==> src/rtl/adder_seq_cla.sv <==
// ============================================================================
// adder_seq_cla -- multi-cycle WIDTH-bit adder built around one 8-bit
// carry-lookahead slice.
//
// The operands are captured on acceptance and added one byte per cycle,
// least significant byte first. The carry out of each byte is carried
// forward into the next cycle. This trades latency for area: one adder_cla_8b
// is shared across all byte positions.
//
// Optional feature (macro ADDER_SEQ_SUB_EN):
//   Adds port i_sub. When i_sub=1 at acceptance, B is inverted and the
//   slice-0 carry-in is forced to 1, so the result is A-B mod 2^WIDTH.
//   o_c_out=1 then means "no borrow" (A >= B). Without the macro the block
//   only adds and has no i_sub port.
//
// Ports:
//   i_clk    in   1      clock, rising edge
//   i_rst    in   1      synchronous active-high reset
//   i_valid  in   1      operand request valid
//   o_ready  out  1      block can accept a request (IDLE only)
//   i_a      in   WIDTH  operand A
//   i_b      in   WIDTH  operand B
//   i_c_in   in   1      carry into bit 0
//   i_sub    in   1      subtract select (only with ADDER_SEQ_SUB_EN)
//   o_valid  out  1      result valid (DONE only)
//   i_ready  in   1      downstream accepts the result
//   o_sum    out  WIDTH  (A + B + c_in) mod 2^WIDTH
//   o_c_out  out  1      carry out of bit WIDTH-1
//   o_zero   out  1      o_sum == 0
// ============================================================================

// ----------------------------------------------------------------------------
// adder_cla_8b -- 8-bit carry-lookahead slice.
// Ports: i_a/i_b (8) operands, i_c_in carry in, o_sum (8) sum,
// o_c_out carry out, o_p/o_g group propagate/generate.
// ----------------------------------------------------------------------------
module adder_cla_8b (
   input  logic [7:0] i_a,
   input  logic [7:0] i_b,
   input  logic       i_c_in,
   output logic [7:0] o_sum,
   output logic       o_c_out,
   output logic       o_p,
   output logic       o_g
);

   logic [7:0] bit_p;
   logic [7:0] bit_g;
   logic [8:0] carry;
   logic       group_g;

   // Per-bit propagate/generate, then the lookahead carries. The group
   // generate is folded with c_in=0 so the group carry out is simply
   // G | (P & c_in), the form an upstream lookahead level would consume.
   always_comb begin
      bit_p    = i_a ^ i_b;
      bit_g    = i_a & i_b;
      carry    = '0;
      carry[0] = i_c_in;
      group_g  = 1'b0;
      for (int i = 0; i < 8; i++) begin
         carry[i+1] = bit_g[i] | (bit_p[i] & carry[i]);
         group_g    = bit_g[i] | (bit_p[i] & group_g);
      end
      o_sum   = bit_p ^ carry[7:0];
      o_p     = &bit_p;
      o_g     = group_g;
      o_c_out = group_g | (o_p & i_c_in);
   end

endmodule

module adder_seq_cla #(
   parameter int WIDTH = 32
) (
   input  logic             i_clk,
   input  logic             i_rst,
   input  logic             i_valid,
   output logic             o_ready,
   input  logic [WIDTH-1:0] i_a,
   input  logic [WIDTH-1:0] i_b,
   input  logic             i_c_in,
`ifdef ADDER_SEQ_SUB_EN
   input  logic             i_sub,
`endif
   output logic             o_valid,
   input  logic             i_ready,
   output logic [WIDTH-1:0] o_sum,
   output logic             o_c_out,
   output logic             o_zero
);

   localparam int NSLICE = WIDTH / 8;
   localparam int IDX_W  = (NSLICE > 1) ? $clog2(NSLICE) : 1;

   // Reject widths the byte-serial datapath cannot cover exactly.
   if ((WIDTH % 8) != 0 || WIDTH < 8) begin : g_bad_width
      $error("adder_seq_cla: WIDTH must be a multiple of 8 and at least 8");
   end

   typedef enum logic [1:0] {
      IDLE,
      ADD,
      DONE
   } state_t;

   state_t             state;
   state_t             next_state;

   logic [WIDTH-1:0]   a_reg;
   logic [WIDTH-1:0]   b_reg;
   logic [WIDTH-1:0]   acc_reg;
   logic [WIDTH-1:0]   acc_next;
   logic               carry_reg;
   logic [IDX_W-1:0]   idx;
   logic               last_slice;

   logic [WIDTH-1:0]   sum_reg;
   logic               c_out_reg;
   logic               zero_reg;

   logic [7:0]         slice_a;
   logic [7:0]         slice_b;
   logic [7:0]         slice_sum;
   logic               slice_c_out;

   // The single shared slice always works on byte 'idx' of the captured
   // operands with the carry left over from the previous byte.
   assign slice_a    = a_reg[8*idx +: 8];
   assign slice_b    = b_reg[8*idx +: 8];
   assign last_slice = (idx == IDX_W'(NSLICE - 1));

   adder_cla_8b u_slice (
      .i_a     (slice_a),
      .i_b     (slice_b),
      .i_c_in  (carry_reg),
      .o_sum   (slice_sum),
      .o_c_out (slice_c_out),
      .o_p     (),
      .o_g     ()
   );

   // Partial sum with the current byte merged in. On the last slice this is
   // the complete result, so the zero flag is taken from it directly rather
   // than waiting a cycle for the accumulator to settle.
   always_comb begin
      acc_next               = acc_reg;
      acc_next[8*idx +: 8]   = slice_sum;
   end

   // State register; reset wins over everything, discarding any in-flight add.
   always_ff @(posedge i_clk) begin
      if (i_rst) begin
         state <= IDLE;
      end else begin
         state <= next_state;
      end
   end

   // Next-state and handshake outputs. DONE returns to IDLE rather than
   // re-accepting directly, so o_ready only rises the cycle after the result
   // is taken.
   always_comb begin
      next_state = state;
      o_ready    = 1'b0;
      o_valid    = 1'b0;
      case (state)
         IDLE: begin
            o_ready = 1'b1;
            if (i_valid) begin
               next_state = ADD;
            end
         end
         ADD: begin
            if (last_slice) begin
               next_state = DONE;
            end
         end
         DONE: begin
            o_valid = 1'b1;
            if (i_ready) begin
               next_state = IDLE;
            end
         end
         default: begin
            next_state = IDLE;
         end
      endcase
   end

   // Datapath. The visible result registers are written only when the last
   // byte completes, so o_sum/o_c_out/o_zero keep the previous result through
   // IDLE and ADD instead of showing partial sums.
   always_ff @(posedge i_clk) begin
      if (i_rst) begin
         a_reg     <= '0;
         b_reg     <= '0;
         acc_reg   <= '0;
         carry_reg <= 1'b0;
         idx       <= '0;
         sum_reg   <= '0;
         c_out_reg <= 1'b0;
         zero_reg  <= 1'b0;
      end else begin
         case (state)
            IDLE: begin
               if (i_valid) begin
                  a_reg   <= i_a;
                  acc_reg <= '0;
                  idx     <= '0;
`ifdef ADDER_SEQ_SUB_EN
                  b_reg     <= i_sub ? ~i_b : i_b;
                  carry_reg <= i_sub ? 1'b1 : i_c_in;
`else
                  b_reg     <= i_b;
                  carry_reg <= i_c_in;
`endif
               end
            end
            ADD: begin
               acc_reg   <= acc_next;
               carry_reg <= slice_c_out;
               idx       <= idx + 1'b1;
               if (last_slice) begin
                  sum_reg   <= acc_next;
                  c_out_reg <= slice_c_out;
                  zero_reg  <= (acc_next == '0);
               end
            end
            default: begin
            end
         endcase
      end
   end

   assign o_sum   = sum_reg;
   assign o_c_out = c_out_reg;
   assign o_zero  = zero_reg;

endmodule

==> config.mk <==
export PLATFORM = ihp-sg13g2
export DESIGN_NAME = adder_seq_cla
export DESIGN_NICKNAME = d
export VERILOG_FILES = /design/src/rtl/adder_seq_cla.sv
export SDC_FILE = /design/constraint.sdc
export NUM_CORES = 1
export LEC_CHECK = 0
export BUFFER_PORTS_ARGS = -buffer_cell sg13g2_buf_4
export CAP_MARGIN = 15
export CELL_PAD_IN_SITES_DETAIL_PLACEMENT = 0
export CELL_PAD_IN_SITES_GLOBAL_PLACEMENT = 1
export CORE_MARGIN = 20
export CORE_UTILIZATION = 35
export CTS_CLUSTER_SIZE = 8
export DETAILED_ROUTE_END_ITERATION = 16
export GPL_TIMING_DRIVEN = 1
export PLACE_DENSITY_LB_ADDON = 0.1
export SETUP_SLACK_MARGIN = 0.4
export SLEW_MARGIN = 20
export SYNTH_ARGS = -nofsm -noshare
export SYNTH_HDL_FRONTEND = slang
export SYNTH_SLANG_ARGS = --single-unit
==> constraint.sdc <==
create_clock -name i_clk -period 2.1 [get_ports i_clk]
set_input_delay 0.42 -clock i_clk [delete_from_list [all_inputs] [get_ports i_clk]]
set_output_delay 0.42 -clock i_clk [all_outputs]
set_load 0.05 [all_outputs]
==> impl_metrics.ini, run 1 <==
[drt]
ant_nets = 0
drc = 0
wl_metal4_um = 869
vias = 6275
metal2Wirelength_um = 15200
detail_route.vias_per_cell = 5.72
wl_per_cell_um = 26.3
wirelength_um = 28800
route.metal3.wl_um = 12700
first_iter_violations = 268
drt_first_pass_iters = 4

[layout]
drive_gt1_frac = 0.179
nFillCells = 2064
design_area_mm2 = 0.0169
final_common_cell = nand2_1
diodes = 0
finish.net_count = 1163
syn_to_final_growth_pct = 36.5
final_cell_mix = nand2_1 (215), tiehi (133), dfrbpq_1 (131)

[grt]
grt_pass1_wl_um = 44800
grt_max_degree = 17
grt_usage = 0.0757
grt_pass1_vias = 6583
grt-ovfl-total = 0
antenna_found_initial = 0

[worst_setup_path]
crit_required_ps = 2340
reg2reg_slack_ps = 280
r2r_start = idx[0]
arrival_ps = 2050
crit_start = idx[0]
endpoint = o_zero
crit_type = register to register
r2r_end = o_zero
cp-end-kind = register
reg2reg_depth = 13
crit_fanout = 8
cp-start-kind = register

[timing]
post-route-min-period_ps = 1820
fmax_mhz = 550
rsz0062_at_grt = true
finalHoldViolCount = 0
maxSlewViolCount = 0
drv_fanout = 1
max_slew_margin = 0.822
finalSetupViolCount = 0
period_share = 0.865
hold_slack_ps = 213
tns_ps = 0
tightest_slew_ps = 447
fin_skew_ps = 8.30

[yosys]
seq_area_frac_synth = 0.526
ys_types = 34
ys_ff_latch = 133
synth_warnings = 1
syn_avg_cell_area_um2 = 16.5
yosys.area.top_type = dfrbpq_1
netlist.area_leader.share = 0.526
synthTopCellsByArea = dfrbpq_1 (53%), nand2_1 (13%), a21oi_1 (8.5%)
syn_area_mm2 = 0.0124
ys.flop_type = dfrbpq_1
synthCells = 753

[clocking]
worstSkewPairLatency_ps = 370
path_clk_slew_ps = 30
cts_htree_levels = 5
cts_buffers = 49
cts_sinks = 133
cts_tree = done
ctsHoldBuffers = 0
cts_buffer_depth = 3
cts-root-buf = buf_8

[power_and_ir_drop]
pwr_density_cell_mw_per_mm2 = 432
ir_drop_uv = 9410
p_leak_nw = 1210

[place]
io_buffers = 104
dp_hpwl_um = 23100
dpl-instance-area_mm2 = 0.0149
gp_congestion = 0.550

[die]
fp.coreArea_mm2 = 0.0348
fp.dieArea_mm2 = 0.0520
tap_cells = 0
die_w_um = 228
ios = 105
die_height_um = 228
initial_core_util = 0.356
rows = 49

[flow_run]
max-cap-violations = 0

[worst_hold_path]
hold_path.class = primary input to register

[run_status]
outcome = finished with violations
failed_checks = fanout limit
## power by group
| group | total, mW | internal, mW | switching, mW |
|---|---|---|---|
| Sequential | 3.57 | 3.53 | 0.0364 |
| Combinational | 0.553 | 0.250 | 0.303 |
| Clock | 3.19 | 2.26 | 0.929 |
| Total | 7.31 | 6.04 | 1.27 |
## worst min-delay path by stage
stage             endpoint        start  cells past startpoint  slack, ps
2_1_floorplan     b_reg[0]     b_reg[0]                      2        280
4_1_cts         acc_reg[3]        i_rst                      2        190
3_5_place_dp     b_reg[25]    b_reg[25]                      2        290
3_3_place_gp   acc_reg[26]  acc_reg[26]                      2        290
5_1_grt           b_reg[6]       i_b[6]                      3        190
6_report        acc_reg[3]        i_rst                      2        210
## cells in the mapped netlist (all sizes together) (4+ instances only)
master  count
nor2       58
or2         7
nand2     220
inv        10
nand3      12
nor3        8
or3         4
buf        56
nand2b      5
a22oi      31
a21oi     116
o21ai      20
xor2        5
dfrbpq    133
and2        7
mux4       16
nand4       6
xnor2      11
nor4        8
a21o        4
## per-stage QoR
| stage | power, mW | setup WS (ps) | std cells | util |
|---|---|---|---|---|
| detailed placement | 4.10 | 200 | 1009 | 0.429 |
| global route | 7.55 | 129 | 1097 | 0.487 |
| global placement | 4.09 | 252 | 1009 | 0.429 |
| finish | 7.31 | 283 | 1097 | 0.487 |
| floorplan | 3.91 | 353 | 885 | - |
| CTS | 7.34 | 333 | 1087 | 0.482 |
## cells by family after synthesis
group,count (synthesis),synth area share
buffers and inverters,66,0.0483
AOI/OAI and AO/OA,174,0.134
other,1,0.000586
xor gates and xnor gates,16,0.0187
muxes,19,0.0536
DFF,133,0.526
and+or+nand+nor,344,0.218
## metal layers
layer / up-vias / share of wire / GRT usage
Metal1: 3255 / - / -
Metal2: 2869 / 0.53 / 0.187
Metal3: 149 / 0.44 / 0.122
Metal4: 2 / 0.030 / 0.00136
Metal5: - / 0.00014 / 0
## worst max-delay path, stage by stage (launching register included)
cell	delay, ps
dfrbpq_2	190
buf_8	90
buf_16	80
mux4_1	220
nor2_1	50
or3_1	200
buf_1	100
a22oi_1	90
xnor2_1	120
buf_2	130
o21ai_1	90
nor3_2	100
nand4_1	120
o21ai_1	100
## repair_timing
item,in CTS,in global routing
setup endpoints to repair,26,24
resized for setup,24,15
setup buffers,24,10
pin swaps,17,7
## layout make-up
| cell class | instances | area (µm²) | share of cell area |
|---|---|---|---|
| Multi-Input combinational cell | 553 | 5350 | 0.316 |
| Inverter | 10 | 59.9 | 0.00354 |
| Clock inverter | 5 | 27.2 | 0.00161 |
| Timing Repair Buffer | 214 | 2490 | 0.147 |
| Sequential cell | 133 | 6520 | 0.385 |
| Tie cell | 133 | 965 | 0.0571 |
| Clock buffer | 49 | 1500 | 0.0889 |
Note: power is estimated with default switching activity, not from simulation.
==> run 2, diff against run 1 <==
--- a/config.mk
+++ b/config.mk
@@ -10,7 +10,7 @@
 export CELL_PAD_IN_SITES_DETAIL_PLACEMENT = 0
 export CELL_PAD_IN_SITES_GLOBAL_PLACEMENT = 1
 export CORE_MARGIN = 20
-export CORE_UTILIZATION = 35
+export CORE_UTILIZATION = 33
 export CTS_CLUSTER_SIZE = 8
 export DETAILED_ROUTE_END_ITERATION = 16
 export GPL_TIMING_DRIVEN = 1
==> constraint.sdc (replaced) <==
create_clock -name i_clk -period 2.1 [get_ports i_clk]
set_input_delay 0.21 -clock i_clk [delete_from_list [all_inputs] [get_ports i_clk]]
set_output_delay 0.21 -clock i_clk [all_outputs]
set_load 0.05 [all_outputs]
==> run 2 against run 1 <==
The run still ends with fanout limit unresolved. Clock power barely moved. Clock skew grew 4.7 ps. Hold slack got worse by 200 ps. Final cell count rose by 3.6%. Combinational power increased by 5.6%. Setup slack got worse by 51 ps. Core utilization is 1.1 points lower. First-iteration DRC count is 3.0% lower. Critical endpoint unchanged. Largest power group unchanged.
==> impl_metrics.ini, run 2 (same netlist as run 1, synthesis figures left out) <==
[run_status]
failed_checks = fanout limit
outcome = finished with violations

[grt]
grt_pass1_vias = 6611
antenna_found_initial = 0
grt_pass1_wl_um = 44600
grt-ovfl-total = 0
grt_max_degree = 17
grt_usage = 0.0713

[clocking]
cts_htree_levels = 5
worstSkewPairLatency_ps = 380
path_clk_slew_ps = 30
cts_buffers = 49
cts_tree = done
cts_buffer_depth = 3
cts-root-buf = buf_8
cts_sinks = 133

[layout]
diodes = 0
syn_to_final_growth_pct = 40.4
final_common_cell = nand2_1
nFillCells = 2211
design_area_mm2 = 0.0174
final_util = 0.476
finish.net_count = 1203
final_cell_mix = nand2_1 (214), tiehi (133), dfrbpq_1 (131)
drive_gt1_frac = 0.171

[die]
die_w_um = 234
tap_cells = 0
initial_core_util = 0.339
ios = 105
rows = 50
die_height_um = 234
fp.dieArea_mm2 = 0.0546
fp.coreArea_mm2 = 0.0366

[drt]
drt_first_pass_iters = 4
wl_per_cell_um = 25.2
ant_nets = 0
metal2Wirelength_um = 14900
vias = 6137
wirelength_um = 28600
detail_route.vias_per_cell = 5.40
first_iter_violations = 260
drc = 0
wl_metal4_um = 748
route.metal3.wl_um = 13000

[timing]
rsz0062_at_grt = true
maxSlewViolCount = 0
fmax_mhz = 535
fin_skew_ps = 13.0
finalSetupViolCount = 0
tns_ps = 0
post-route-min-period_ps = 1870
tightest_slew_ps = 454
drv_fanout = 1
finalHoldViolCount = 0
period_share = 0.890
max_slew_margin = 0.819

[worst_setup_path]
crit_path_top_delay_cell = mux4_1
r2r_start = idx[0]
crit_type = register to register
crit_required_ps = 2340
cp-start-kind = register
crit_fanout = 8
crit_start = idx[0]
cp-end-kind = register
crit_path_max_incr_delay_ps = 240
arrival_ps = 2110
path_cells = buf_16 -> mux4_1 -> a21oi_2 -> or3_1 -> buf_1 -> a22oi_1 -> xnor2_1 -> buf_1 -> o21ai_1 -> nor3_2 -> nand4_1 -> o21ai_1

[power_and_ir_drop]
pwr_density_cell_mw_per_mm2 = 424
ir_drop_uv = 13700
p_leak_nw = 1300

[place]
dp_hpwl_um = 22200
dpl-instance-area_mm2 = 0.0149
io_buffers = 104
gp_congestion = 0.527

[flow_run]
max-cap-violations = 0

[worst_hold_path]
hp-start = i_a[2]
hold_path.class = primary input to register
==> run 2: area by class of cell <==
class	instances	area, µm²	share of cell area
Tie cell	133	965	0.0555
Sequential cell	133	6520	0.375
Clock inverter	5	27.2	0.00156
Clock buffer	49	1500	0.0865
Timing Repair Buffer	254	2980	0.171
Inverter	10	56.2	0.00323
Multi-Input combinational cell	553	5340	0.307
==> run 2: what timing repair did <==
action                                  4_1_cts  5_1_grt
hold endpoints to repair                     24        4
hold buffers                                 24        4
gates resized for setup                      14       14
gates cloned                                  0        0
setup buffers                                32       12
endpoints found under the setup margin       33       31
pin swaps                                    13       11
==> run 2: where the power goes <==
group          total [mW]  switching, mW  internal [mW]
combinational       0.584          0.303          0.281
clock                3.21          0.951           2.26
sequential           3.57         0.0378           3.53
total                7.37           1.29           6.08
==> run 2: metrics by stage <==
step                std cells  power [mW]  setup WS, ps  hold slack, ps
floorplan                 885        3.91           353             277
global placement         1011        4.10           121             288
detailed placement       1011        4.10          87.6             291
CTS                      1121        7.40           276          0.0687
global route             1137        7.62           114            1.51
finish                   1137        7.37           232            9.65
==> run 2: worst paths after layout <==
path              depth (start not counted)  slack (ps)         to
setup / recovery                         12         230     o_zero
hold / removal                            3          10   a_reg[2]
setup reg to reg                         12         230     o_zero
hold reg to reg                           2         300  o_sum[15]
==> run 2: critical path: cells and delay by family (launching register included) <==
kind	cells	cell delay (ps)
simple gates	3	410
compound gates	4	370
buf+inv	3	300
mux	1	240
flops	1	220
xor+xnor	1	180
==> run 2: per-layer routing <==
layer	part of all wire	vias to the layer above	track usage
Metal1	-	3336	-
Metal2	0.52	2715	0.169
Metal5	0.000070	-	0
Metal3	0.45	84	0.119
Metal4	0.026	2	0.00296
==> run 3, diff against run 2 <==
--- a/config.mk
+++ b/config.mk
@@ -14,7 +14,8 @@
 export CTS_CLUSTER_SIZE = 8
 export DETAILED_ROUTE_END_ITERATION = 16
 export GPL_TIMING_DRIVEN = 1
-export PLACE_DENSITY_LB_ADDON = 0.1
+export PLACE_DENSITY = 0.64
+export REMOVE_ABC_BUFFERS = 1
 export SETUP_SLACK_MARGIN = 0.4
 export SLEW_MARGIN = 20
 export SYNTH_ARGS = -nofsm -noshare
==> run 3 against run 2 <==
The flow still finishes with violations (fanout limit). Clock power about the same. Core utilization increased by 1.0 points. Flip-flop and latch count unchanged. Power about the same. Critical path type unchanged. First-iteration DRC count decreased by 12%. Maximum frequency increased by 0.76%. Final cell count increased by 1.1%. Global-route usage decreased by 0.23 points. Non-clock buffer count increased by 13.
==> impl_metrics.ini, run 3 (same netlist as run 1, synthesis figures left out) <==
[run_status]
outcome = finished with violations
failed_checks = fanout limit

[timing]
setup_ws_ps = 246
fmax_mhz = 539
tightest_slew_ps = 481
fin_skew_ps = 4.07
max_slew_margin = 0.808
period_share = 0.883
tns_ps = 0
hold_slack_ps = 20.9
finalSetupViolCount = 0
post-route-min-period_ps = 1850
finalHoldViolCount = 0
drv_fanout = 1
rsz0062_at_grt = true
maxSlewViolCount = 0

[grt]
grt_usage = 0.0690
antenna_found_initial = 0
grt_pass1_vias = 6739
grt-ovfl-total = 0
grt_pass1_wl_um = 43700
grt_max_degree = 17

[layout]
design_area_mm2 = 0.0178
final_cell_mix = nand2_1 (213), tiehi (133), dfrbpq_1 (132)
final_util = 0.486
layout.cells.non_filler = 1150
syn_to_final_growth_pct = 43.5
finish.net_count = 1216
diodes = 0
drive_gt1_frac = 0.189
final_common_cell = nand2_1

[worst_setup_path]
crit_family = buffers and inverters
cp-end-kind = register
r2r_start = idx[0]
reg2reg_slack_ps = 250
path_cells = buf_16 -> buf_16 -> mux4_1 -> a21oi_2 -> or3_2 -> buf_8 -> a21o_1 -> buf_1 -> buf_1 -> buf_1 -> buf_1 -> buf_1 -> and2_2 -> a22oi_1 -> nor2_1
crit_required_ps = 2350
endpoint = acc_reg[10]
r2r_end = acc_reg[10]
crit_start = idx[0]
crit_fanout = 7
crit_type = register to register
path_depth = 15
crit_path_top_delay_cell = mux4_1
cp-start-kind = register
path_common_cell = buf_1
reg2reg_depth = 15
arrival_ps = 2100
crit_path_max_incr_delay_ps = 230
cp.buffers_inverters = 8

[place]
gp_congestion = 0.519
place_inst = 1011
dp_slack_ps = 61.3
dp_hpwl_um = 21100
io_buffers = 104
dpl-instance-area_mm2 = 0.0149

[die]
ios = 105
fp.coreArea_mm2 = 0.0366
die_w_um = 234
tap_cells = 0
initial_core_util = 0.339
fp.dieArea_mm2 = 0.0546
rows = 50
die_height_um = 234

[clocking]
cts_buffer_depth = 3
cts_tree = done
path_clk_slew_ps = 30
cts_buffers = 49
worstSkewPairLatency_ps = 370
cts-root-buf = buf_8
cts_htree_levels = 5
cts_sinks = 133

[worst_hold_path]
hp-start = i_b[29]
hold_path.class = primary input to register

[drt]
drt_first_pass_iters = 4
metal2Wirelength_um = 14700
ant_nets = 0
wl_metal4_um = 549
vias = 6115
wirelength_um = 27800
detail_route.vias_per_cell = 5.32
first_iter_violations = 229
wl_per_cell_um = 24.2
drc = 0
route.metal3.wl_um = 12600

[power_and_ir_drop]
finalPower_mw = 7.37
ir_drop_uv = 8200
p_leak_nw = 1290
pwr_density_cell_mw_per_mm2 = 415

[flow_run]
max-cap-violations = 0
[run 3: cell count changes in the layout (fill, tap and decap cells not counted), moves of 3 or more]
cell	before	now
nor3_2	1	4
nor2_1	55	52
buf_2	12	21
buf_8	36	41
nor3_1	7	4
nor2_2	3	6
dlygate4sd3_1	28	37
buf_1	103	93
[run 3: worst min path at each step]
stage / end / slack [ps] / cells past startpoint
final: b_reg[29] / 20 / 3
after global routing: a_reg[14] / 1 / 3
after CTS: b_reg[24] / 0.7 / 3
after detailed placement: acc_reg[25] / 290 / 2
after global placement: b_reg[31] / 290 / 2
after floorplan: a_reg[0] / 260 / 1
[run 3: cell type report]
type / instances / area, µm²
clock buffers: 49 / 1500
multi-input cells: 553 / 5380
tie cells: 133 / 965
inverters: 10 / 58.1
clock inverters: 5 / 27.2
fillers: 2173 / 18800
repair buffers: 267 / 3320
flip-flops and latches: 133 / 6520
[run 3: worst register-to-register path, delay by kind of cell, from the launching register on]
family	cells	stage delay [ps]
AO/OA/AOI/OAI	3	320
buffers and inverters	8	600
flip-flops	1	200
multiplexers	1	230
AND/OR/NAND/NOR	3	390
[run 3: per-layer routing]
layer / vias up / share of wire / track usage
Metal3: 63 / 0.45 / 0.114
Metal5: - / 0 / 0
Metal4: 0 / 0.020 / 0
Metal2: 2694 / 0.53 / 0.168
Metal1: 3358 / - / -
[run 3: what timing repair did]
| item | in CTS | in global routing |
|---|---|---|
| hold endpoints to repair | 29 | 8 |
| gates resized for setup | 35 | 23 |
| hold buffers | 29 | 8 |
| setup buffers | 41 | 7 |
| pin swaps | 20 | 19 |
| setup endpoints to repair | 41 | 46 |
[run 3: power breakdown]
group          switching [mW]  internal [mW]
logic                   0.306          0.303
registers              0.0326           3.53
clock network           0.932           2.26
